### src/rtl/mem_bus_arbiter.sv
// Two-requester arbiter for a single-port memory: the CPU path and the program loader.
// Round-robin on ties, loader lock, fixed access latency, one-cycle ACK and registered read data.
module mem_bus_arbiter #(
  parameter int AW      = 4,
  parameter int DW      = 8,
  parameter int MEM_LAT = 2
) (
  input  logic          CLK,
  input  logic          RESET_N,
  input  logic          CPU_REQ,
  input  logic          CPU_WE,
  input  logic [AW-1:0] CPU_ADDR,
  input  logic [DW-1:0] CPU_WDATA,
  output logic          CPU_ACK,
  output logic [DW-1:0] CPU_RDATA,
  input  logic          LDR_REQ,
  input  logic          LDR_WE,
  input  logic [AW-1:0] LDR_ADDR,
  input  logic [DW-1:0] LDR_WDATA,
  input  logic          LDR_LOCK,
  output logic          LDR_ACK,
  output logic [DW-1:0] LDR_RDATA,
  output logic          MEM_EN,
  output logic          RORW,
  output logic [AW-1:0] MEM_ADDR,
  output logic [DW-1:0] MEM_WDATA,
  input  logic [DW-1:0] MEM_RDATA,
  output logic          BUSY,
  output logic          OWNER
);

  typedef enum logic [1:0] {
    ST_IDLE   = 2'd0,
    ST_ACCESS = 2'd1,
    ST_RESP   = 2'd2
  } state_e;

  localparam logic [3:0] CNT_INIT = 4'(MEM_LAT - 1);

  state_e          state_q, state_d;
  logic [3:0]      cnt_q, cnt_d;
  logic            last_owner_q, last_owner_d;
  logic            owner_q, owner_d;
  logic            mem_en_q, mem_en_d;
  logic            rorw_q, rorw_d;
  logic [AW-1:0]   mem_addr_q, mem_addr_d;
  logic [DW-1:0]   mem_wdata_q, mem_wdata_d;
  logic            busy_q, busy_d;
  logic            cpu_ack_q, cpu_ack_d;
  logic            ldr_ack_q, ldr_ack_d;
  logic [DW-1:0]   cpu_rdata_q, cpu_rdata_d;
  logic [DW-1:0]   ldr_rdata_q, ldr_rdata_d;
  logic            cpu_v_s;
  logic            grant_ldr_s;

  // Request qualification and winner selection (lock masks the CPU, ties go to the non-last owner)
  always_comb begin
    cpu_v_s = CPU_REQ & ~LDR_LOCK;
    if (cpu_v_s && LDR_REQ) begin
      grant_ldr_s = ~last_owner_q;
    end else if (LDR_REQ) begin
      grant_ldr_s = 1'b1;
    end else begin
      grant_ldr_s = 1'b0;
    end
  end

  // Next-state and next-output logic
  always_comb begin
    state_d      = state_q;
    cnt_d        = cnt_q;
    last_owner_d = last_owner_q;
    owner_d      = owner_q;
    mem_en_d     = mem_en_q;
    rorw_d       = rorw_q;
    mem_addr_d   = mem_addr_q;
    mem_wdata_d  = mem_wdata_q;
    busy_d       = busy_q;
    cpu_ack_d    = 1'b0;
    ldr_ack_d    = 1'b0;
    cpu_rdata_d  = cpu_rdata_q;
    ldr_rdata_d  = ldr_rdata_q;

    case (state_q)
      ST_IDLE: begin
        if (cpu_v_s || LDR_REQ) begin
          owner_d  = grant_ldr_s;
          mem_en_d = 1'b1;
          busy_d   = 1'b1;
          cnt_d    = CNT_INIT;
          state_d  = ST_ACCESS;
          if (grant_ldr_s) begin
            rorw_d      = LDR_WE;
            mem_addr_d  = LDR_ADDR;
            mem_wdata_d = LDR_WDATA;
          end else begin
            rorw_d      = CPU_WE;
            mem_addr_d  = CPU_ADDR;
            mem_wdata_d = CPU_WDATA;
          end
        end else begin
          mem_en_d = 1'b0;
          busy_d   = 1'b0;
        end
      end

      ST_ACCESS: begin
        if (cnt_q == 4'd0) begin
          // Read data is only valid on the last access cycle, so capture it here
          if (!rorw_q) begin
            if (owner_q) begin
              ldr_rdata_d = MEM_RDATA;
            end else begin
              cpu_rdata_d = MEM_RDATA;
            end
          end else begin
            cpu_rdata_d = cpu_rdata_q;
          end
          if (owner_q) begin
            ldr_ack_d = 1'b1;
          end else begin
            cpu_ack_d = 1'b1;
          end
          mem_en_d = 1'b0;
          state_d  = ST_RESP;
        end else begin
          cnt_d = cnt_q - 4'd1;
        end
      end

      ST_RESP: begin
        last_owner_d = owner_q;
        busy_d       = 1'b0;
        state_d      = ST_IDLE;
      end

      default: begin
        mem_en_d = 1'b0;
        busy_d   = 1'b0;
        state_d  = ST_IDLE;
      end
    endcase
  end

  // State and output registers; last_owner resets to the loader so the CPU wins the first tie
  always_ff @(posedge CLK or negedge RESET_N) begin
    if (!RESET_N) begin
      state_q      <= ST_IDLE;
      cnt_q        <= 4'd0;
      last_owner_q <= 1'b1;
      owner_q      <= 1'b0;
      mem_en_q     <= 1'b0;
      rorw_q       <= 1'b0;
      mem_addr_q   <= '0;
      mem_wdata_q  <= '0;
      busy_q       <= 1'b0;
      cpu_ack_q    <= 1'b0;
      ldr_ack_q    <= 1'b0;
      cpu_rdata_q  <= '0;
      ldr_rdata_q  <= '0;
    end else begin
      state_q      <= state_d;
      cnt_q        <= cnt_d;
      last_owner_q <= last_owner_d;
      owner_q      <= owner_d;
      mem_en_q     <= mem_en_d;
      rorw_q       <= rorw_d;
      mem_addr_q   <= mem_addr_d;
      mem_wdata_q  <= mem_wdata_d;
      busy_q       <= busy_d;
      cpu_ack_q    <= cpu_ack_d;
      ldr_ack_q    <= ldr_ack_d;
      cpu_rdata_q  <= cpu_rdata_d;
      ldr_rdata_q  <= ldr_rdata_d;
    end
  end

  assign CPU_ACK   = cpu_ack_q;
  assign LDR_ACK   = ldr_ack_q;
  assign CPU_RDATA = cpu_rdata_q;
  assign LDR_RDATA = ldr_rdata_q;
  assign MEM_EN    = mem_en_q;
  assign RORW      = rorw_q;
  assign MEM_ADDR  = mem_addr_q;
  assign MEM_WDATA = mem_wdata_q;
  assign BUSY      = busy_q;
  assign OWNER     = owner_q;

endmodule

### config.mk
export PLATFORM = asap7
export DESIGN_NAME = mem_bus_arbiter
export DESIGN_NICKNAME = d
export VERILOG_FILES = /design/src/rtl/mem_bus_arbiter.sv
export SDC_FILE = /design/constraint.sdc
export NUM_CORES = 1
export LEC_CHECK = 0
export BUFFER_PORTS_ARGS = -buffer_cell BUFx2_ASAP7_75t_R
export CAP_MARGIN = 40
export CORE_ASPECT_RATIO = 1.75
export CORE_MARGIN = 1.2
export CORE_UTILIZATION = 25
export CORNER = WC
export DETAILED_ROUTE_END_ITERATION = 7
export MAX_ROUTING_LAYER = M5
export PLACE_DENSITY = 0.53
export SLEW_MARGIN = 5
export SYNTH_ARGS = -nofsm -noshare
export SYNTH_HDL_FRONTEND = slang
export SYNTH_SLANG_ARGS = --single-unit
### constraint.sdc
# times in ps, capacitances in fF
create_clock -name CLK -period 320 [get_ports CLK]
set_input_delay 64 -clock CLK [delete_from_list [all_inputs] [get_ports CLK]]
set_output_delay 64 -clock CLK [all_outputs]
set_load 10 [all_outputs]
==> run_results.csv, run 1 <==
group,metric,value,unit
status,status,"finished with violations",
status,violations,"negative setup slack",
worst_setup_path,worstSetupStartpointType,"register",
die,initial_utilization,25.8,%
worst_setup_path,crit_type,"reg2reg",
routing,wl_per_cell,1.50,um
yosys,synth.yosys.seq_area_share,51.0,%
power_and_ir_drop,p_leak,514,nW
global_route,grt_max_degree,26,
timing,fmax,2910,MHz
hold_path,hold_path.class,"in2reg",
die,die_height,17.0,um
routing,top_layer,"M5",
worst_setup_path,critPathMaxFanout,8,
cells_and_area,drive_gt1_share,50.1,%
power_and_ir_drop,power,971,uW
timing,setup_tns,-439,ps
global_route,track_usage,6.63,%
yosys,synth-simple-area-share,16.2,%
worst_setup_path,cp-end-kind,"register",
routing,m3_length,389,um
yosys,async_flop_share,100,%
yosys,ys_types,30,
cts,path_clk_slew,38,ps
yosys,ys_top_cells_by_area,"DFFASRHQNx1, INVx1, AOI22x1",
yosys,postSynthAreaPerCell,0.143,sq um
timing,max_slew.worst_pin.slew,129,ps
routing,wl,741,um
timing,setup_viol,30,
place,dpl_cell_area,42.7,sq um
yosys,synth-xor-area-share,0,%
routing,route.m4.wl,49,um
worst_setup_path,worstPathRequired,375,ps
routing,vias,2440,
routing,wl_m2,258,um
place,portBuffers,72,
cts,clockBufferDepth,2,
worst_setup_path,cp.arrival,399,ps
die,std_cell_rows,53,
routing,postRouteAntennaNets,0,
timing,slew_violations,0,
run,maxCapViolations,0,
cts,clockRootBuffer,"BUFx4",
yosys,ys_warn_count,1,
cells_and_area,design_area,49.2,sq um
cells_and_area,multiInputGateArea,12.0,sq um
cells_and_area,finalNetCount,427,
timing,worst_slack,-23.2,ps
place,gp_congestion,0.544,
cells_and_area,antenna_cells,0,
yosys,synthDominantCellAreaShare,51.0,%
cells_and_area,syn_to_final_growth,61.3,%
cells_and_area,final-seq-area,15.5,sq um
routing,drc,0,
place,hpwlAfterDp,563,um
cts,clk_latency,82,ps
yosys,synth_top_area_cell,"DFFASRHQNx1",
timing,max_slew_margin,59.8,%
die,die_w,10.7,um
global_route,grt_pass1_vias,2517,
die,die-area,183,sq um
cts,cts_sinks,41,
yosys,synthAdderAreaFrac,0,%
timing,finClkSkew,4.55,ps
timing,fin_crit_sh,107,%
yosys,synthCells,214,
cts,numCtsBuffers,5,
power_and_ir_drop,peakVddDrop,0.00398,V
cts,cts_tree,"built",
routing,drtIter0Drc,47,
routing,firstDrtPassIters,3,
die,core-area,118,sq um
global_route,grt_pass1_wl,1160,um
cells_and_area,nFillCells,634,
power_and_ir_drop,cellPowerDensity,19700,nW/um^2
cts,htreeDepth,2,
timing,rsz0062_at_grt,"true",
yosys,synth_comb_area_leader,"compound AO/OA/AOI/OAI gates",
global_route,grt-ovfl-total,0,
cells_and_area,final_util,41.6,%
yosys,ys_ff_latch,41,
yosys,syn-cell-area,30.5,sq um
timing,finalHoldViolCount,0,
place,dpl_worst_slack,-32.6,ps
yosys,synth_compound_area_share,21.1,%
yosys,synth_flop_cell,"DFFASRHQNx1",
die,ios,73,
routing,vias_per_cell,4.93,
timing,fin_crit,343,ps
flip-flops by register name (all words and copies together), names as in the netlist:
signal,cells
CPU_RDATA,8
MEM_WDATA,8
state_q,2
LDR_ACK,1
cnt_q,4
MEM_ADDR,4
LDR_RDATA,8
OWNER,1
last_owner_q,1
RORW,1
CPU_ACK,1
BUSY,1
MEM_EN,1
layout by cell type (no fill, tap or decap), drive strengths merged, types with 7 or more instances in the layout:
master | Yosys | layout
AO21 | 12 | 12
AOI22 | 13 | 13
BUF | 11 | 143
DFFASRHQN | 41 | 41
INV | 55 | 56
NAND2 | 17 | 17
NOR2 | 7 | 7
OA21 | 12 | 12
OA211 | 14 | 14
OR2 | 8 | 8
TIEHI | 1 | 41
cell usage after synthesis (2+ instances only):
cell / instances
AND2x2: 4
AND3x1: 4
AO21x1: 10
AO21x2: 2
AOI22x1: 13
BUFx2: 7
BUFx4f: 2
DFFASRHQNx1: 41
INVx1: 54
NAND2x1: 16
NOR2x1: 7
OA211x2: 14
OA21x2: 12
OR2x2: 8
OR3x1: 2
OR4x1: 4
layer usage:
layer / up-vias / track usage, %
M5: 0 / 2.41
M1: 993 / -
M2: 1314 / 9.34
M4: 37 / 1.58
M3: 96 / 11.3
M6: 0 / -
M7: - / -
final timing paths:
kind,depth (start not counted),slack [ps],start,to
setup / recovery,4,-23,cnt_q[0],LDR_RDATA[1]
setup reg to reg,4,-23,cnt_q[0],LDR_RDATA[1]
hold / removal,2,8,MEM_RDATA[2],CPU_RDATA[2]
hold reg to reg,2,98,MEM_EN,MEM_EN
max in group asynchronous,3,196,RESET_N,CPU_RDATA[2]
min in group asynchronous,2,13,RESET_N,MEM_WDATA[5]
kinds of logic after synthesis:
kind of cell           after synthesis
and+or+nand+nor                     51
other                                1
AOI/OAI and AO/OA                   55
buffers and inverters               66
DFF                                 41
worst max-delay path, stage by stage (launching register included):
cell         delay [ps]
DFFASRHQNx1         102
AND4x2               75
AND5x2               69
OR2x2                39
OA21x2               30
final cells by class:
type	instances	share of cell area (%)
sequential	41	31.6
timing repair buffer	136	27.1
multi-input combinational	108	24.3
tap	106	6.28
inverter	55	5.04
tie	41	3.65
clock buffer	7	1.87
clock inverter	1	0.178
stage by stage:
step	hold WS, ps	std cells
after floorplan	21.2	254
after global placement	83.9	453
after detailed placement	83.3	453
after CTS	5.85	488
after global routing	2.18	495
final	7.69	495
what timing repair did:
item | 4_1_cts | 5_1_grt
cloned | 2 | 1
pin swaps | 6 | 7
setup buffers | 24 | 6
gates resized for setup | 56 | 54
endpoints found under the hold margin | 15 | 0
hold buffers | 1 | 0
setup endpoints to repair | 66 | 56
report_power, final:
group	internal (mW)	switching (mW)
Clock	0.0438	0.0414
Combinational	0.303	0.358
Sequential	0.197	0.0277
Total	0.543	0.427
Power figures use the tool's default switching activity.
==> run 2, diff against run 1 <==
==> constraint.sdc (replaced) <==
# times in ps, capacitances in fF
create_clock -name CLK -period 320 [get_ports CLK]
set_input_delay 16 -clock CLK [delete_from_list [all_inputs] [get_ports CLK]]
set_output_delay 16 -clock CLK [all_outputs]
set_load 10 [all_outputs]
==> run_results.csv, run 2 (same netlist as run 1, synthesis figures left out) <==
group,metric,value,unit
status,status,"finished with violations",
status,violations,"negative setup slack",
power_and_ir_drop,power,876,uW
timing,fin_crit_sh,106,%
die,std_cell_rows,53,
routing,drc,0,
place,dpl_worst_slack,-26.6,ps
routing,vias,2586,
cts,cts_tree,"built",
worst_setup_path,startpoint,"state_q[0]",
cells_and_area,final-seq-area,15.5,sq um
die,core-area,118,sq um
power_and_ir_drop,peakVddDrop,0.00310,V
cells_and_area,multiInputGateArea,12.0,sq um
power_and_ir_drop,p_leak,477,nW
hold_path,hold_path.class,"in2async",
worst_setup_path,crit_end,"LDR_RDATA[5]",
cells_and_area,antenna_cells,0,
cts,htreeDepth,2,
cells_and_area,finalNetCount,461,
die,ios,73,
cells_and_area,final_cell_mix,"BUFx2, INVx1, DFFASRHQNx1, TIEHIx1, NAND2x1",
power_and_ir_drop,cellPowerDensity,17800,nW/um^2
timing,slew_violations,0,
cells_and_area,final_common_cell,"BUFx2",
timing,setup_viol,31,
timing,finalHoldViolCount,0,
worst_setup_path,critPathMaxFanout,8,
routing,vias_per_cell,4.89,
global_route,grt_pass1_wl,1230,um
place,portBuffers,72,
cts,numCtsBuffers,5,
cts,path_clk_slew,38,ps
worst_setup_path,crit_type,"reg2reg",
place,gp_congestion,0.539,
routing,firstDrtPassIters,4,
run,maxCapViolations,0,
timing,max_slew.worst_pin.slew,142,ps
die,die_height,17.0,um
worst_setup_path,cp-end-kind,"register",
cells_and_area,syn_to_final_growth,61.4,%
cts,clockBufferDepth,2,
global_route,grt_max_degree,23,
worst_setup_path,worstSetupStartpointType,"register",
routing,postRouteAntennaNets,0,
worst_setup_path,r2r_slack,-20,ps
worst_setup_path,worstRegToRegCells,3,
routing,wl_per_cell,1.45,um
cells_and_area,drive_gt1_share,54.6,%
global_route,grt_pass1_vias,2664,
cts,clockRootBuffer,"BUFx4",
timing,max_slew_margin,55.5,%
timing,fin_crit,340,ps
die,die-area,183,sq um
cells_and_area,final_util,41.6,%
cts,clk_latency,82,ps
global_route,track_usage,6.96,%
place,hpwlAfterDp,574,um
timing,setup_tns,-341,ps
die,die_w,10.7,um
routing,wl,768,um
worst_setup_path,rr_startpoint,"state_q[0]",
timing,finClkSkew,5.27,ps
timing,worst_slack,-20.2,ps
routing,drtIter0Drc,56,
timing,rsz0062_at_grt,"true",
cells_and_area,nFillCells,627,
timing,fmax,2940,MHz
worst_setup_path,cp.arrival,418,ps
die,initial_utilization,25.8,%
worst_setup_path,timing.rr.end,"LDR_RDATA[5]",
global_route,grt-ovfl-total,0,
worst_setup_path,worstPathRequired,398,ps
cts,cts_sinks,41,
[run 2: per-layer routing]
layer	track usage [%]	wire (um)
M7	-	0
M4	1.56	47
M6	-	0
M3	11.8	411
M2	10.0	266
M5	2.41	42
[run 2: worst min path at each step]
stage	from	to	slack, ps	cells after the start
6_report	RESET_N	CPU_RDATA[0]	9	4
5_1_grt	MEM_RDATA[3]	CPU_RDATA[3]	7	4
4_1_cts	MEM_RDATA[3]	CPU_RDATA[3]	10	4
3_5_place_dp	RESET_N	MEM_WDATA[5]	47	1
3_3_place_gp	RESET_N	MEM_WDATA[5]	46	1
2_1_floorplan	RESET_N	last_owner_q	-27	0
[run 2: cell type report]
cell class | instances | share of cell area (%)
Sequential cell | 41 | 31.6
Clock buffer | 7 | 1.75
Multi-Input combinational cell | 108 | 24.3
Tie cell | 41 | 3.64
Timing Repair Buffer | 170 | 27.1
Tap cell | 106 | 6.28
Clock inverter | 1 | 0.237
Inverter | 55 | 5.07
[run 2: timing repair]
| action | CTS | global route |
|---|---|---|
| endpoints found under the setup margin | 36 | 36 |
| gates resized for setup | 14 | 11 |
| setup buffers | 6 | 4 |
| pin swaps | 9 | 21 |
| hold buffers | 58 | 0 |
| endpoints found under the hold margin | 47 | 0 |
| cloned | 3 | 0 |
[run 2: critical path, stage by stage (launching register included)]
cell	delay (ps)
DFFASRHQNx1	124
OR4x1	73
OR4x2	91
OA21x2	47
[run 2: power breakdown]
part	internal [mW]	switching (mW)
clock	0.0404	0.0409
sequential	0.197	0.0345
combinational	0.228	0.336
[run 2: per-stage QoR]
step,std cells,hold slack (ps),instance area [sq um]
after floorplan,254,-26.8,32.6
after global placement,451,46.2,42.3
after detailed placement,451,47.1,42.3
after CTS,526,10.3,48.6
after global routing,529,7.18,49.2
final,529,8.97,49.2
==> run 3, diff against run 2 <==
--- a/config.mk
+++ b/config.mk
@@ -13,7 +13,6 @@
 export CORNER = WC
 export DETAILED_ROUTE_END_ITERATION = 7
 export MAX_ROUTING_LAYER = M5
-export PLACE_DENSITY = 0.53
 export SLEW_MARGIN = 5
 export SYNTH_ARGS = -nofsm -noshare
 export SYNTH_HDL_FRONTEND = slang
==> run_results.csv, run 3 (same netlist as run 1, synthesis figures left out) <==
group,metric,value,unit
place,gp_congestion,0.529,
worst_setup_path,worstPathRequired,399,ps
power_and_ir_drop,p_seq_share,26.2,%
timing,worst_slack,-19.6,ps
cts,clk_latency,82,ps
timing,fmax,2940,MHz
run,maxCapViolations,0,
power_and_ir_drop,cellPowerDensity,17800,nW/um^2
power_and_ir_drop,netSwitchingPower,412,uW
routing,firstDrtPassIters,3,
timing,hold_slack,12.2,ps
cells_and_area,design_area,49.6,sq um
timing,rsz0062_at_grt,"true",
worst_setup_path,cp.arrival,418,ps
cts,numCtsBuffers,5,
routing,wl_per_cell,1.41,um
cts,clockBufferDepth,2,
cells_and_area,syn_to_final_growth,62.6,%
worst_setup_path,worstSetupStartpointType,"register",
cts,path_clk_slew,39,ps
worst_setup_path,worstPathCellList,"OR4x1 > OR4x2 > OA21x2",
cells_and_area,final_cell_mix,"BUFx2, INVx1, DFFASRHQNx1, TIEHIx1, NAND2x1",
global_route,grt_pass1_wl,1230,um
routing,wl,753,um
place,dpl_worst_slack,-23.2,ps
worst_setup_path,cp-end-kind,"register",
cells_and_area,finalNetCount,465,
die,die_w,10.7,um
place,portBuffers,72,
timing,max_slew.worst_pin.slew,187,ps
worst_setup_path,critPathMaxFanout,8,
cells_and_area,drive_gt1_share,55.0,%
routing,postRouteAntennaNets,0,
power_and_ir_drop,clkPwrFrac,9.6,%
worst_setup_path,crit_type,"reg2reg",
die,core-area,118,sq um
power_and_ir_drop,power,882,uW
place,hpwlAfterDp,555,um
power_and_ir_drop,power_frac_comb,64.2,%
routing,vias_per_cell,4.93,
timing,max_slew_margin,41.6,%
worst_setup_path,cpLargestDelayFamily,"simple AND/OR/NAND/NOR gates",
timing,slew_violations,0,
power_and_ir_drop,p_int,469,uW
timing,setup_tns,-365,ps
die,die-area,183,sq um
timing,fin_crit,340,ps
cells_and_area,final_common_cell,"BUFx2",
hold_path,hold_path.class,"in2reg",
timing,fin_crit_sh,106,%
worst_setup_path,max_stage_delay,124,ps
die,initial_utilization,25.8,%
power_and_ir_drop,peakVddDrop,0.00363,V
power_and_ir_drop,switching_share,46.7,%
die,die_height,17.0,um
power_and_ir_drop,p_leak,485,nW
status,violations,"negative setup slack",
cts,clockRootBuffer,"BUFx4",
cts,htreeDepth,2,
die,std_cell_rows,53,
global_route,grt-ovfl-total,0,
routing,vias,2626,
timing,finClkSkew,5.07,ps
status,status,"finished with violations",
worst_setup_path,crit_buf_inv,0,
global_route,track_usage,6.84,%
cts,cts_tree,"built",
place,dpl_cell_area,42.2,sq um
cells_and_area,antenna_cells,0,
routing,drc,0,
global_route,grt_pass1_vias,2764,
worst_setup_path,cp_slowest_cell,"DFFASRHQNx1",
timing,setup_viol,28,
global_route,grt_max_degree,41,
die,ios,73,
cts,cts_sinks,41,
routing,drtIter0Drc,30,
timing,finalHoldViolCount,0,
-- run 3: cell types whose count changed in the layout (fill, tap and decap cells not counted) --
cell,previous run,this run
AND3x1,3,4
AND3x2,1,0
BUFx10,0,2
BUFx2,150,152
BUFx3,8,11
BUFx5,1,0
BUFx8,2,0
INVx4,0,1
INVx6,1,0
NOR2x1,7,6
NOR2x2,0,1
-- run 3: through the flow --
stage               util (%)  instances
floorplan                  -        254
global placement        35.7        450
detailed placement      35.7        450
CTS                     41.5        530
global route            41.9        533
finish                  41.9        533
-- run 3: power by group through the flow --
stage	clock, mW	sequential, mW	combinational (mW)
after floorplan	0	0.231	0.405
after global routing	0.0894	0.235	0.590
after detailed placement	0	0.236	0.507
after global placement	0	0.235	0.504
final	0.0846	0.231	0.566
after CTS	0.0865	0.232	0.557
-- run 3: repair_timing --
action,CTS,global route
cloned,3,0
pin swaps,10,19
resized for setup,16,10
endpoints found under the setup margin,36,38
setup buffers,9,3
hold buffers,60,0
hold endpoints to repair,69,0
-- run 3: path summary, 6_finish.rpt --
check                          endpoint          from  slack [ps]  depth (start not counted)
max                        LDR_RDATA[4]    state_q[0]         -20                          3
min                        CPU_RDATA[0]  MEM_RDATA[0]          12                          4
max reg2reg                LDR_RDATA[4]    state_q[0]         -20                          3
min reg2reg                MEM_WDATA[2]  MEM_WDATA[2]          83                          1
max in group asynchronous  MEM_WDATA[1]       RESET_N         218                          5
min in group asynchronous  last_owner_q       RESET_N          22                          6
-- run 3: worst min-delay path, delay by kind of cell --
kind	cells	cell delay, ps
buffers and inverters	3	77
AO/OA/AOI/OAI	1	30
-- run 3: area by class of cell --
| cell class | count | area (sq um) |
|---|---|---|
| clock buffers | 7 | 0.919 |
| clock inverters | 1 | 0.0875 |
| fillers | 619 | 68.6 |
| inverters | 55 | 2.49 |
| multi-input cells | 108 | 12.0 |
| flip-flops and latches | 41 | 15.5 |
| well taps | 106 | 3.09 |
| tie cells | 41 | 1.79 |
| repair buffers | 174 | 13.6 |
-- run 3: metal layers --
layer | wire (um) | global-route usage (%) | vias to the layer above
M1 | - | - | 1069
M2 | 259 | 9.48 | 1404
M3 | 404 | 12.0 | 115
M4 | 55 | 2.01 | 38
M5 | 34 | 1.82 | 0
M6 | 0 | - | 0
M7 | 0 | - | -
